## src/rtl/timer_dev.sv

```systemverilog
// ============================================================================
//  Module   : timer_dev
//  Purpose  : Memory-mapped countdown timer with a level interrupt request
//  Revision : 1.0  initial release
// ============================================================================
`default_nettype none

module timer_dev (
    input  logic        clk,
    input  logic        reset,
    input  logic        we,
    input  logic [31:0] addr,
    input  logic [31:0] wdata,
    output logic [31:0] rdata,
    output logic        irq
);

    typedef enum logic [1:0] {
        S_IDLE = 2'd0,
        S_LOAD = 2'd1,
        S_CNT  = 2'd2,
        S_INT  = 2'd3
    } state_t;

    localparam logic [1:0] C_OFF_CTRL   = 2'd0;
    localparam logic [1:0] C_OFF_PRESET = 2'd1;
    localparam logic [1:0] C_OFF_COUNT  = 2'd2;
    localparam logic [1:0] C_MODE_AUTO  = 2'b01;

    state_t      state_q,  state_d;
    logic [3:0]  ctrl_q,   ctrl_d;
    logic [31:0] preset_q, preset_d;
    logic [31:0] count_q,  count_d;
    logic        irqf_q,   irqf_d;

    logic        w_en;
    logic [1:0]  w_mode;
    logic        w_im;
    logic        w_wr_ctrl;
    logic        w_wr_preset;
    logic        unused_addr;

    assign w_en        = ctrl_q[0];
    assign w_mode      = ctrl_q[2:1];
    assign w_im        = ctrl_q[3];
    assign w_wr_ctrl   = we && (addr[3:2] == C_OFF_CTRL);
    assign w_wr_preset = we && (addr[3:2] == C_OFF_PRESET);
    assign unused_addr = ^{addr[31:4], addr[1:0]};

    always_comb begin
        state_d  = state_q;
        ctrl_d   = ctrl_q;
        preset_d = preset_q;
        count_d  = count_q;
        irqf_d   = irqf_q;

        unique case (state_q)
            S_IDLE: begin
                if (w_en) begin
                    state_d = S_LOAD;
                end
            end
            S_LOAD: begin
                count_d = preset_q;
                state_d = S_CNT;
            end
            S_CNT: begin
                if (!w_en) begin
                    state_d = S_IDLE;
                end else if (count_q > 32'd1) begin
                    count_d = count_q - 32'd1;
                end else begin
                    count_d = 32'd0;
                    state_d = S_INT;
                end
            end
            S_INT: begin
                if (w_mode == C_MODE_AUTO) begin
                    state_d = S_LOAD;
                end else begin
                    ctrl_d[0] = 1'b0;
                    irqf_d    = 1'b1;
                    state_d   = S_IDLE;
                end
            end
            default: state_d = S_IDLE;
        endcase

        // Bus writes are applied last so they override the FSM's EN/IRQF updates.
        if (w_wr_ctrl) begin
            ctrl_d = wdata[3:0];
            irqf_d = 1'b0;
        end
        if (w_wr_preset) begin
            preset_d = wdata;
            irqf_d   = 1'b0;
        end
    end

    always_ff @(posedge clk) begin
        if (reset) begin
            state_q  <= S_IDLE;
            ctrl_q   <= 4'd0;
            preset_q <= 32'd0;
            count_q  <= 32'd0;
            irqf_q   <= 1'b0;
        end else begin
            state_q  <= state_d;
            ctrl_q   <= ctrl_d;
            preset_q <= preset_d;
            count_q  <= count_d;
            irqf_q   <= irqf_d;
        end
    end

    always_comb begin
        rdata = 32'd0;
        unique case (addr[3:2])
            C_OFF_CTRL:   rdata = {28'd0, ctrl_q};
            C_OFF_PRESET: rdata = preset_q;
            C_OFF_COUNT:  rdata = count_q;
            default:      rdata = 32'd0;
        endcase
    end

    assign irq = w_im & (irqf_q | (state_q == S_INT));

endmodule

`default_nettype wire

```

## config.mk

```make
export PLATFORM = asap7
export DESIGN_NAME = timer_dev
export DESIGN_NICKNAME = d
export VERILOG_FILES = /design/src/rtl/timer_dev.sv
export SDC_FILE = /design/constraint.sdc
export NUM_CORES = 1
export LEC_CHECK = 0
export ABC_AREA = 1
export CORE_MARGIN = 1.2
export CORE_UTILIZATION = 60
export CORNER = WC
export DETAILED_ROUTE_END_ITERATION = 12
export DONT_BUFFER_PORTS = 1
export PLACE_DENSITY = 0.81
export SYNTH_ARGS = -nofsm -noshare
export SYNTH_HDL_FRONTEND = slang
export SYNTH_SLANG_ARGS = --single-unit
```

## constraint.sdc

```tcl
# times in ps, capacitances in fF
create_clock -name clk -period 1083 [get_ports clk]
set_clock_uncertainty 10 [all_clocks]
set_input_delay 216.6 -clock clk [delete_from_list [all_inputs] [get_ports clk]]
set_output_delay 216.6 -clock clk [all_outputs]
set_load 0.5 [all_outputs]
```

# Yosys cells after proc, flatten, opt, wreduce, memory -nomap -nowiden

Cells that the tools add are included.

Latch bits: 0
Memories: 0
Output and inout port bits: 33
Memory bits (writable): 0
Memory bits (read-only): 0
Flip-flop bits (word level): 71
Word-level logic and storage cells: 44

$mul: 0
Reduce and logical (&&, ||, !) cells: 11
Shift-type cells: 0
Add/subtract/negate cells: 1
Bitwise operators: 3
Magnitude comparators: 1
Equality and inequality tests: 10
Multiplexer cells: 12
Divide/modulo/power cells: 0

Operators with widths:

| cell                  | number |
|---|---|
| $pmux 32 s3           | 1 |
| $mux 32               | 2 |
| $pmux 32 s2           | 1 |
| $gt 32x1->1 const B   | 1 |
| $sub 32x1->32 const B | 1 |
| $pmux 2 s4            | 1 |
| $reduce_and 2->1      | 4 |
| $eq 2x1->1 const B    | 3 |
| $eq 2x2->1 const B    | 3 |
| $mux 2                | 3 |
| $ne 2x2->1 const B    | 3 |
| $logic_not 2->1       | 2 |
| $mux 1                | 4 |
| $reduce_bool 2->1     | 2 |
| $ne 3x3->1 const B    | 1 |
| $reduce_or 3->1       | 1 |
| $logic_and 1x1->1     | 2 |
| $and 1x1->1           | 1 |
| $not 1->1             | 1 |
| $or 1x1->1            | 1 |

# Depth between registers and ports, before layout

Gate-level depths: netlist of run 1.

Depth after elaboration: 4
Depth in mapped cells: 9
Depth with buffers taken out: 8

# Worst setup path after synthesis of run 1

OpenSTA, ideal clock, no wires.

Path kind: input -> output
Start: in addr[2]
End: out rdata[2]
Arrival: 396.6 ps
Path buffers: 2
Data required time: 856.4 ps
Cell stages on the path: 5
Slack: 459.8 ps
Path through: INVx1 > BUFx2 > NOR2x1 > BUFx2 > AO221x1

Word-level cells in the longest chain between the ends: 2
Elaborated cells on any way between the ends: 4
Classes of those cells: eq/ne (2); mux (1); reduce/logical (1)

Ends and longest elaborated chain:

| item                                     | RTL line | text |
|---|---|---|
| start: declaration                       | 12       | `input logic [31:0] addr,` |
| $eq 2x2->1, or another cell as far along | 118      | `unique case (addr[3:2])` |
| $pmux 32 s3 (*)                          | 118      |  |
| end: declaration                         | 14       | `output logic [31:0] rdata,` |

Every way passes the cells marked *; elsewhere a longest branch is shown, timed or not.

# Worst setup path in the final report of run 1

Start: in addr[2]
End: out rdata[16]

Same word-level chain as after synthesis.

==> results of run 1 <==
-- worst register-to-register path, stage by stage, from the launching register on --
cell	delay (ps)
DFFHQNx1	112
NAND2x1	52
NOR2x1	35
NAND2x1	42
NOR2x1	33
AOI21x1	52
BUFx2	150
OAI21x1	61
AOI21x1	26
-- worst min-delay path by stage --
stage / start / to / slack, ps / cells past startpoint
floorplan: preset_q[31]$_SDFFE_PP0P_ / count_q[31]$_SDFFE_PP0P_ / 85 / 2
global placement: count_q[31]$_SDFFE_PP0P_ / count_q[31]$_SDFFE_PP0P_ / 87 / 3
detailed placement: preset_q[31]$_SDFFE_PP0P_ / count_q[31]$_SDFFE_PP0P_ / 88 / 2
CTS: preset_q[31]$_SDFFE_PP0P_ / count_q[31]$_SDFFE_PP0P_ / 88 / 2
global route: preset_q[31]$_SDFFE_PP0P_ / count_q[31]$_SDFFE_PP0P_ / 93 / 2
finish: preset_q[31]$_SDFFE_PP0P_ / count_q[31]$_SDFFE_PP0P_ / 88 / 2
-- kinds of logic after synthesis --
family | count (synthesis) | synth area share, %
AOI/OAI and AO/OA | 206 | 31.73
and+or+nand+nor | 194 | 24.21
buffers and inverters | 152 | 12.34
DFF | 71 | 29.02
xor gates and xnor gates | 12 | 2.697
-- layout by cell type, fill, tap and decap left out --
cell type	count
BUFx24	1
BUFx2	9
OAI21x1	19
OA211x2	33
NAND2x1	81
OR3x1	34
BUFx10	1
AO22x1	28
AO21x1	58
AO221x1	4
NAND3x1	1
AND3x1	8
NOR2x1	64
DFFHQNx1	71
NAND2x2	1
INVx1	84
BUFx4f	2
XOR2x2	11
XNOR2x2	1
NOR2x2	3
OA21x2	15
AND2x2	2
INVx2	1
BUFx4	9
INVx3	1
AOI21x1	49
-- cell usage after synthesis, types with 11 or more instances --
master    instances  share of area (%)
AO22x1           28                5.1
OR3x1            34                4.2
DFFHQNx1         71                 29
INVx1            85                5.2
NAND2x1          81                9.9
OAI21x1          19                3.1
AOI21x1          49                8.0
NOR2x1           64                7.8
XOR2x2           11                2.5
OA21x2           15                2.1
BUFx2            63                6.4
OA211x2          33                5.4
AO21x1           58                7.1
-- area by class of cell --
class,count,area (um^2)
clock buffer,14,1.866
clock inverter,1,0.07290
fill,644,43.22
inverter,85,3.732
multi-input combinational,412,41.84
sequential,71,20.70
tap,78,2.274
timing repair buffer,8,0.5832
-- per-stage QoR --
stage / total power [mW] / util (%) / setup WS, ps / instances / hold slack (ps)
floorplan: 0.1595 / - / 459.8 / 635 / 85.16
global placement: 0.1650 / 60.49 / 360.0 / 654 / 87.48
detailed placement: 0.1661 / 60.49 / 357.9 / 654 / 87.83
CTS: 0.2112 / 62.19 / 357.7 / 669 / 88.11
global route: 0.2183 / 62.19 / 338.8 / 669 / 92.58
finish: 0.2109 / 62.19 / 357.4 / 669 / 88.03
-- power by group through the flow --
stage          combinational (mW)  sequential, mW  clock (mW)
3_3_place_gp               0.0876          0.0774           0
2_1_floorplan              0.0831          0.0765           0
4_1_cts                    0.0890          0.0751      0.0471
3_5_place_dp               0.0887          0.0774           0
5_1_grt                    0.0938          0.0754      0.0491
6_report                   0.0891          0.0751      0.0468
-- metal layers --
layer,vias to the layer above,track usage [%],wire [um]
M4,46,3.749,157
M6,0,0,0
M7,-,0,0
M3,295,19.40,665
M5,0,2.761,49
M2,2699,22.61,550
M1,1977,-,-
-- flip-flops by register name, summed over array words and instances, names as in the netlist --
register and flops:
count_q 32, state_q 2, preset_q 32, ctrl_q 4, irqf_q 1
==> results.md, run 1 <==
- Avg Vias per Cell: 7.499
- WL final: 1423 um
- Hpwl dp: 1028 um
- Maximum root-to-sink buffer count: 2
- Distinct cells, synth: 23
- DRT Pass-1 Iters: 4
- Combinational Power Share: 42.2%
- MaxCap Viol Count: 0
- Num CTS Buffers: 9
- Slew @ Worst Pin: 273.0 ps
- First-pass GRT wire length: 2299 um
- First-iteration detailed-routing DRC count: 115
- Reg power frac: 35.6%
- Layout area overhead: -0.3889%
- Max rail drop VDD: 1.509 mV
- Delay-heaviest family, CP: buffers and inverters
- Lkg Pwr: 812.5 nW
- Post-CTS sizing: 0
- Synth Instances: 635
- RSZ-0062 raised after global routing: no
- Syn Nets: 702
- Fin. max-slew vios: 0
- Post-CTS Hold Fix Bufs: 0
- Routed Antenna Nets: 0
- H-tree levels: 3
- WP data arrival: 499 ps
- Worst path bufs/invs: 2
- CP Capture Type: output pin
- Seq/Total Area, Yosys: 29.02%
- Internal: 0.1277 mW
- Worst Path Max Fanout: 38
- Total grt overflow: 0
- Clock transition at path regs: 34 ps
- Residual DRC: 0
- Switching share of power: 39.10%
- P_sw: 0.08248 mW
- WS Path Type: in -> out
- Vias post-DR: 5,017
- Placed instance area: 69.14 um^2
- Critical path cell sequence: INVx2, NOR2x1, BUFx2, AO22x1
- Die area: 177.0 um^2
- Starting Density: 62.43%
- PD cells: 2968 nW/um^2
- PortBufs: 0
- Stages on the worst setup path: 4
- Required @ worst endpoint: 856 ps
- #FFs+latches synth: 71
- Clock Latency Late Sink: 94 ps
- GRT Util Overall: 9.938%
- Fmax: 1.378 GHz
- Worst reg2reg setup slack: 485 ps
- Worst hold path class: reg -> reg
- Fin crit share: 67.00%
- Sum Neg Setup Slack: 0 ps
- Worst Setup EP: rdata[16]
- Fin nets: 654
- # clock sinks: 71
- Clock share of power: 22.2%
- Final setup fails: 0
- Area of the mapped netlist: 71.36 um^2
- Post CTS Setup Buffer Count: 0
- FP Rows: 39
- Synth Flop Type: DFFHQNx1
- Die Span Y: 13.31 um
- Share of layout cells above drive strength 1: 15.23%
- Die X: 13.31 um
- Avg WL per Cell: 2.127 um
- Syn avg cell area: 0.1124 um^2
- Crit path max-delay cell type: INVx2
- Synth async-reset ratio: 0%
- Synth Warn #: 1
- Critical Path Start Type: input port
- Design area: 71.08 um^2
- Worst path max stage delay: 86 ps
- RR Startpoint: count_q[9]$_SDFFE_PP0P_
- Worst Setup SP: addr[2]
- Final Hold Viols: 0
- CTS tree: built
- Reg2reg path depth: 8
- CTS Root Cell: BUFx4
- Core Area: 114.3 um^2
- Final Wtd Congestion: 0.5611
- Io pins: 100
- Status: finished, final reports clean
- Final period demand of the worst path: 725.6 ps
- Ant diodes: 0
- Number of global-route vias before repair: 4,750
- Max-slew headroom: 14.70%
- Worst r2r dst: count_q[21]$_SDFFE_PP0P_
- Largest net degree at the start of global routing: 39
Note: power is estimated with default switching activity, not from simulation.
==> run 2, diff against run 1 <==
CORE_UTILIZATION = 58   (was 60)
PLACE_DENSITY = 0.82   (was 0.81)
clock period = 630 ps   (was 1083 ps; I/O delays follow)
==> run 2 against run 1 <==
Compared with the run above:
- critical endpoint is now rdata[30]
- highest routed layer unchanged
- flip-flop and latch count unchanged
- register-to-register slack worse by 330 ps
- setup slack got worse by 250 ps
- routed wire length grew 2.7%
- sequential share of layout area fell by 0.28 points
- total power up 77%
- design area up 0.98%
- final cell count grew 1.0%
==> results.md, run 2 (synthesis results as in run 1) <==
- First-iteration detailed-routing DRC count: 95 (-17%)
- Avg Vias per Cell: 7.510 (+0.15%)
- Critical Path Start Type: input port
- Post-CTS Hold Fix Bufs: 0 (unchanged)
- Total grt overflow: 0 (unchanged)
- PortBufs: 0 (unchanged)
- CTS tree: built
- Share of layout cells above drive strength 1: 15.94% (+0.71 points)
- Final setup fails: 0 (unchanged)
- Pre-CTS setup slack: 110.9 ps (-247.0 ps)
- Clock transition at path regs: 36 ps (+3 ps)
- FP Rows: 40 (+2.6%)
- H-tree levels: 3 (unchanged)
- Worst hold path class: in -> reg
- Die X: 13.49 um (+1.4%)
- Avg WL per Cell: 2.163 um (+1.7%)
- Commonest non-fill, non-tap cells in the layout: INVx1, NAND2x1, DFFHQNx1
- Final core occ: 60.33% (-1.9 points)
- Pwr Total: 0.3733 mW (+77%)
- RSZ-0062 raised after global routing: no
- CP Capture Type: output pin
- Largest net degree at the start of global routing: 36 (-7.7%)
- Slew @ Worst Pin: 276.7 ps (+3.774 ps)
- Worst Path Max Fanout: 19 (-50%)
- Placed instance area: 69.50 um^2 (+0.53%)
- Vias post-DR: 5,077 (+1.2%)
- Post-CTS sizing: 0 (unchanged)
- Residual DRC: 0 (unchanged)
- Clock Latency Late Sink: 95 ps (about the same)
- WL final: 1462 um (+2.7%)
- Core Area: 119.0 um^2 (+4.1%)
- Fmax: 1.924 GHz
- # clock sinks: 71 (unchanged)
- Routed Antenna Nets: 0 (unchanged)
- Final Hold Viols: 0 (unchanged)
- Worst Slack Setup Final: 110.2 ps (-247.2 ps)
- CTS Root Cell: BUFx4
- Io pins: 100 (unchanged)
- MaxCap Viol Count: 0 (unchanged)
- Starting Density: 59.98% (-2.5 points)
- Fin crit share: 82.50%
- WS Path Type: in -> out
- Layout area overhead: 0.5918%
- Die Span Y: 13.49 um (+1.4%)
- Hpwl dp: 1086 um (+5.7%)
- Required @ worst endpoint: 494 ps (-362 ps)
- Number of global-route vias before repair: 4,759 (+0.19%)
- Fin. max-slew vios: 0 (unchanged)
- GRT Util Overall: 9.993% (+0.055 points)
- Status: finished, final reports clean
- WP data arrival: 384 ps (-115 ps)
- Sum Neg Setup Slack: 0 ps (unchanged)
- Max rail drop VDD: 3.418 mV (+130%)
- Final Wtd Congestion: 0.6151 (+9.6%)
- Max-slew headroom: 13.52% (-1.2 points)
- PD cells: 5201 nW/um^2 (+75%)
- Final period demand of the worst path: 519.8 ps
- Design area: 71.78 um^2 (+0.98%)
- Num CTS Buffers: 9 (unchanged)
- Maximum root-to-sink buffer count: 2 (unchanged)
- Lkg Pwr: 826.6 nW (+1.7%)
- Die area: 182.0 um^2 (+2.8%)
- DRT Pass-1 Iters: 4 (unchanged)
- Fin nets: 658 (+0.61%)
- Ant diodes: 0 (unchanged)
- # fillers: 640 (-0.62%)
- Top Registers: count_q (32), preset_q (32), ctrl_q (4)
- Most common cell after layout, fill and taps aside: INVx1
- First-pass GRT wire length: 2341 um (+1.8%)
- Post CTS Setup Buffer Count: 0 (unchanged)
run 2: layer usage:
| layer | routed length, um | up-vias | track usage, % |
|---|---|---|---|
| M1 | - | 1986 | - |
| M5 | 55 | 0 | 2.993 |
| M2 | 524 | 2706 | 21.61 |
| M4 | 178 | 53 | 4.024 |
| M3 | 704 | 332 | 20.14 |
| M7 | 0 | - | 0 |
| M6 | 0 | 0 | 0 |
run 2: metrics by stage:
stage | hold WS [ps] | cells
detailed placement | 89.74 | 660
finish | 17.46 | 676
global placement | 87.16 | 660
floorplan | 85.16 | 635
CTS | 8.913 | 676
global route | 9.157 | 676
run 2: critical path, stage by stage:
cell and delay [ps]:
INVx2 25, NOR2x1 81, BUFx2 91, AO22x1 56
run 2: final timing paths:
check                            start                        to  cells after the start  slack, ps
max                            addr[2]                 rdata[30]                      4        110
min                              reset   state_q[1]$_SDFFE_PP0P_                      1         17
max reg2reg   count_q[18]$_SDFFE_PP0P_  count_q[27]$_SDFFE_PP0P_                      8        150
min reg2reg  preset_q[31]$_SDFFE_PP0P_  count_q[31]$_SDFFE_PP0P_                      2         85
run 2: final cells by class:
type | instances | area, um^2 | share of cell area, %
Multi-Input combinational cell | 412 | 41.84 | 58.30
Sequential cell | 71 | 20.70 | 28.84
Inverter | 85 | 3.732 | 5.200
Tap cell | 80 | 2.333 | 3.250
Clock buffer | 14 | 2.100 | 2.925
Timing Repair Buffer | 12 | 0.8894 | 1.239
Clock inverter | 2 | 0.1750 | 0.2438
run 2: power breakdown:
part / internal (mW) / switching (mW) / leakage (nW)
combinational: 0.0574 / 0.0954 / 597
clock: 0.0519 / 0.0390 / 42.2
sequential: 0.118 / 0.0107 / 188
==> run 3, diff against run 2 <==
CORE_UTILIZATION = 60   (was 58)
PLACE_DENSITY = 0.81   (was 0.82)
clock period = 540 ps   (was 630 ps; I/O delays follow)
==> run 3 against run 2 <==
Compared with the run above:
- routed wire length decreased by 2.4%
- global-route usage about the same
- die area decreased by 2.7%
- sequential power increased by 16%
- non-clock buffer count increased by 2
- critical path depth increased by 3
- sequential share of layout area increased by 0.11 points
- highest routed layer unchanged
==> results.md, run 3 (synthesis results as in run 1) <==
- Io pins: 100 (unchanged)
- Final Wtd Congestion: 0.5658 (-8.0%)
- CTS Root Cell: BUFx4
- PD cells: 5840 nW/um^2 (+12%)
- First-pass GRT wire length: 2310 um (-1.3%)
- H-tree levels: 3 (unchanged)
- Num CTS Buffers: 9 (unchanged)
- WHS Endpoint: ctrl_q[1]$_SDFFE_PP0P_
- Switching share of power: 39.80% (+0.94 points)
- DRT Pass-1 Iters: 4 (unchanged)
- # fillers: 652 (+1.9%)
- Sum Neg Setup Slack: 0 ps (unchanged)
- Worst hold path class: in -> reg
- Most common cell after layout, fill and taps aside: INVx1
- RR Startpoint: count_q[0]$_SDFFE_PP0P_
- Final core occ: 62.57% (+2.2 points)
- Internal: 0.2506 mW (+10%)
- M3 wire length: 660 um (-6.3%)
- Max rail drop VDD: 2.553 mV (-25%)
- Highest Signal Layer: M5
- Core Area: 114.3 um^2 (-3.9%)
- Status: finished, final reports clean
- Worst Slack Setup Final: 74.98 ps (-35.24 ps)
- Reg2reg path depth: 7 (-1)
- Critical Path Start Type: flop
- Avg Vias per Cell: 7.429 (-1.1%)
- Design area: 71.51 um^2 (-0.37%)
- Slew @ Worst Pin: 202.5 ps (-74.28 ps)
- FP Rows: 39 (-2.5%)
- Hold_ws: 12.30 ps (-5.161 ps)
- Pwr Total: 0.4177 mW (+12%)
- Hold_sp: wdata[1]
- CTS tree: built
- Fin crit share: 86.11%
- Wire length on M4: 155 um (-13%)
- Post CTS Setup Buffer Count: 0 (unchanged)
- Final setup fails: 0 (unchanged)
- WS Path Type: reg -> reg
- Layout area overhead: 0.2241%
- Die area: 177.0 um^2 (-2.7%)
- Hold Path Depth: 1 (unchanged)
- Worst reg2reg setup slack: 75 ps (-75 ps)
- Placed instance area: 69.62 um^2 (+0.17%)
- Worst r2r dst: count_q[10]$_SDFFE_PP0P_
- Combinational Power Share: 42.9% (+1.8 points)
- Die Span Y: 13.31 um (-1.4%)
- Clock transition at path regs: 35 ps (-2 ps)
- WP data arrival: 527 ps (+143 ps)
- Final period demand of the worst path: 465.0 ps
- Top Registers: count_q (32), preset_q (32), ctrl_q (4)
- First-iteration detailed-routing DRC count: 101 (+6.3%)
- Avg WL per Cell: 2.111 um (-2.4%)
- Final std cells w/o fill: 676 (unchanged)
- Clock share of power: 21.1% (-3.3 points)
- GRT Util Overall: 9.953% (-0.040 points)
- Ant diodes: 0 (unchanged)
- Residual DRC: 0 (unchanged)
- Routed Antenna Nets: 0 (unchanged)
- Die X: 13.31 um (-1.4%)
- MaxCap Viol Count: 0 (unchanged)
- Reg power frac: 36.0% (+1.5 points)
- Starting Density: 62.43% (+2.5 points)
- Worst Path Max Fanout: 6 (-13)
- Final Hold Viols: 0 (unchanged)
- Wire length on M2: 560 um (+6.9%)
- Hpwl dp: 1055 um (-2.8%)
- Total grt overflow: 0 (unchanged)
- P_sw: 0.1662 mW (+15%)
- Commonest non-fill, non-tap cells in the layout: INVx1, NAND2x1, DFFHQNx1
- Fin nets: 660 (+0.30%)
- CP Capture Type: flop
- Vias post-DR: 5,022 (-1.1%)
- Lkg Pwr: 821.3 nW (-0.65%)
- Fmax: 2.150 GHz
- Pre-CTS setup slack: 78.51 ps (-32.39 ps)
- RSZ-0062 raised after global routing: no
- PortBufs: 0 (unchanged)
- Clock Latency Late Sink: 93 ps (-2 ps)
- # clock sinks: 71 (unchanged)
- Fin. max-slew vios: 0 (unchanged)
- Largest net degree at the start of global routing: 38 (+5.6%)
- Required @ worst endpoint: 602 ps (+108 ps)
- Number of global-route vias before repair: 4,719 (-0.84%)
- WL final: 1427 um (-2.4%)
- Max-slew headroom: 36.73% (+23 points)
- Placed cell count: 659 (-0.15%)
- Maximum root-to-sink buffer count: 2 (unchanged)
- Share of layout cells above drive strength 1: 16.22% (+0.28 points)
[run 3: cell types whose count changed in the layout (fill, tap and decap cells not counted), sizes merged]
cell  previous run  this run
BUF             26        29
INV             87        86
[run 3: critical path, stage by stage (launching register included)]
cell      delay, ps
DFFHQNx1        112
NAND2x1          58
NOR2x2           47
NAND2x1          58
NOR2x1           59
XOR2x2           63
NAND2x1          15
AOI21x1          20
[run 3: worst max-delay path by stage]
stage,startpoint,to,depth (start not counted)
after global placement,count_q[9]$_SDFFE_PP0P_,count_q[9]$_SDFFE_PP0P_,8
after global routing,count_q[19]$_SDFFE_PP0P_,count_q[23]$_SDFFE_PP0P_,8
after CTS,count_q[0]$_SDFFE_PP0P_,count_q[10]$_SDFFE_PP0P_,7
final,count_q[0]$_SDFFE_PP0P_,count_q[10]$_SDFFE_PP0P_,7
after detailed placement,count_q[0]$_SDFFE_PP0P_,count_q[10]$_SDFFE_PP0P_,7
after floorplan,count_q[0]$_SDFFE_PP0P_,count_q[10]$_SDFFE_PP0P_,7
[run 3: power groups by stage]
stage / clock network (mW) / logic, mW / registers (mW)
floorplan: 0 / 0.166 / 0.153
global placement: 0 / 0.176 / 0.155
detailed placement: 0 / 0.179 / 0.155
CTS: 0.0884 / 0.179 / 0.150
global route: 0.0929 / 0.189 / 0.151
finish: 0.0882 / 0.179 / 0.150
[run 3: per-layer routing]
layer / GRT usage, % / up-vias
M4: 2.906 / 45
M5: 3.194 / 0
M2: 23.25 / 2712
M6: 0 / 0
M3: 19.27 / 275
M7: 0 / -
M1: - / 1990
[run 3: final cells by class]
type | count | area [um^2] | area share [%]
Clock buffer | 15 | 1.750 | 2.446
Multi-Input combinational cell | 412 | 41.84 | 58.51
Tap cell | 78 | 2.274 | 3.180
Timing Repair Buffer | 14 | 1.137 | 1.590
Inverter | 85 | 3.732 | 5.219
Clock inverter | 1 | 0.07290 | 0.1019
Sequential cell | 71 | 20.70 | 28.95
[run 3: repair_timing]
item | 4_1_cts | 5_1_grt
gates resized for setup | 0 | 0
hold buffers | 1 | 0
hold endpoints to repair | 1 | 0
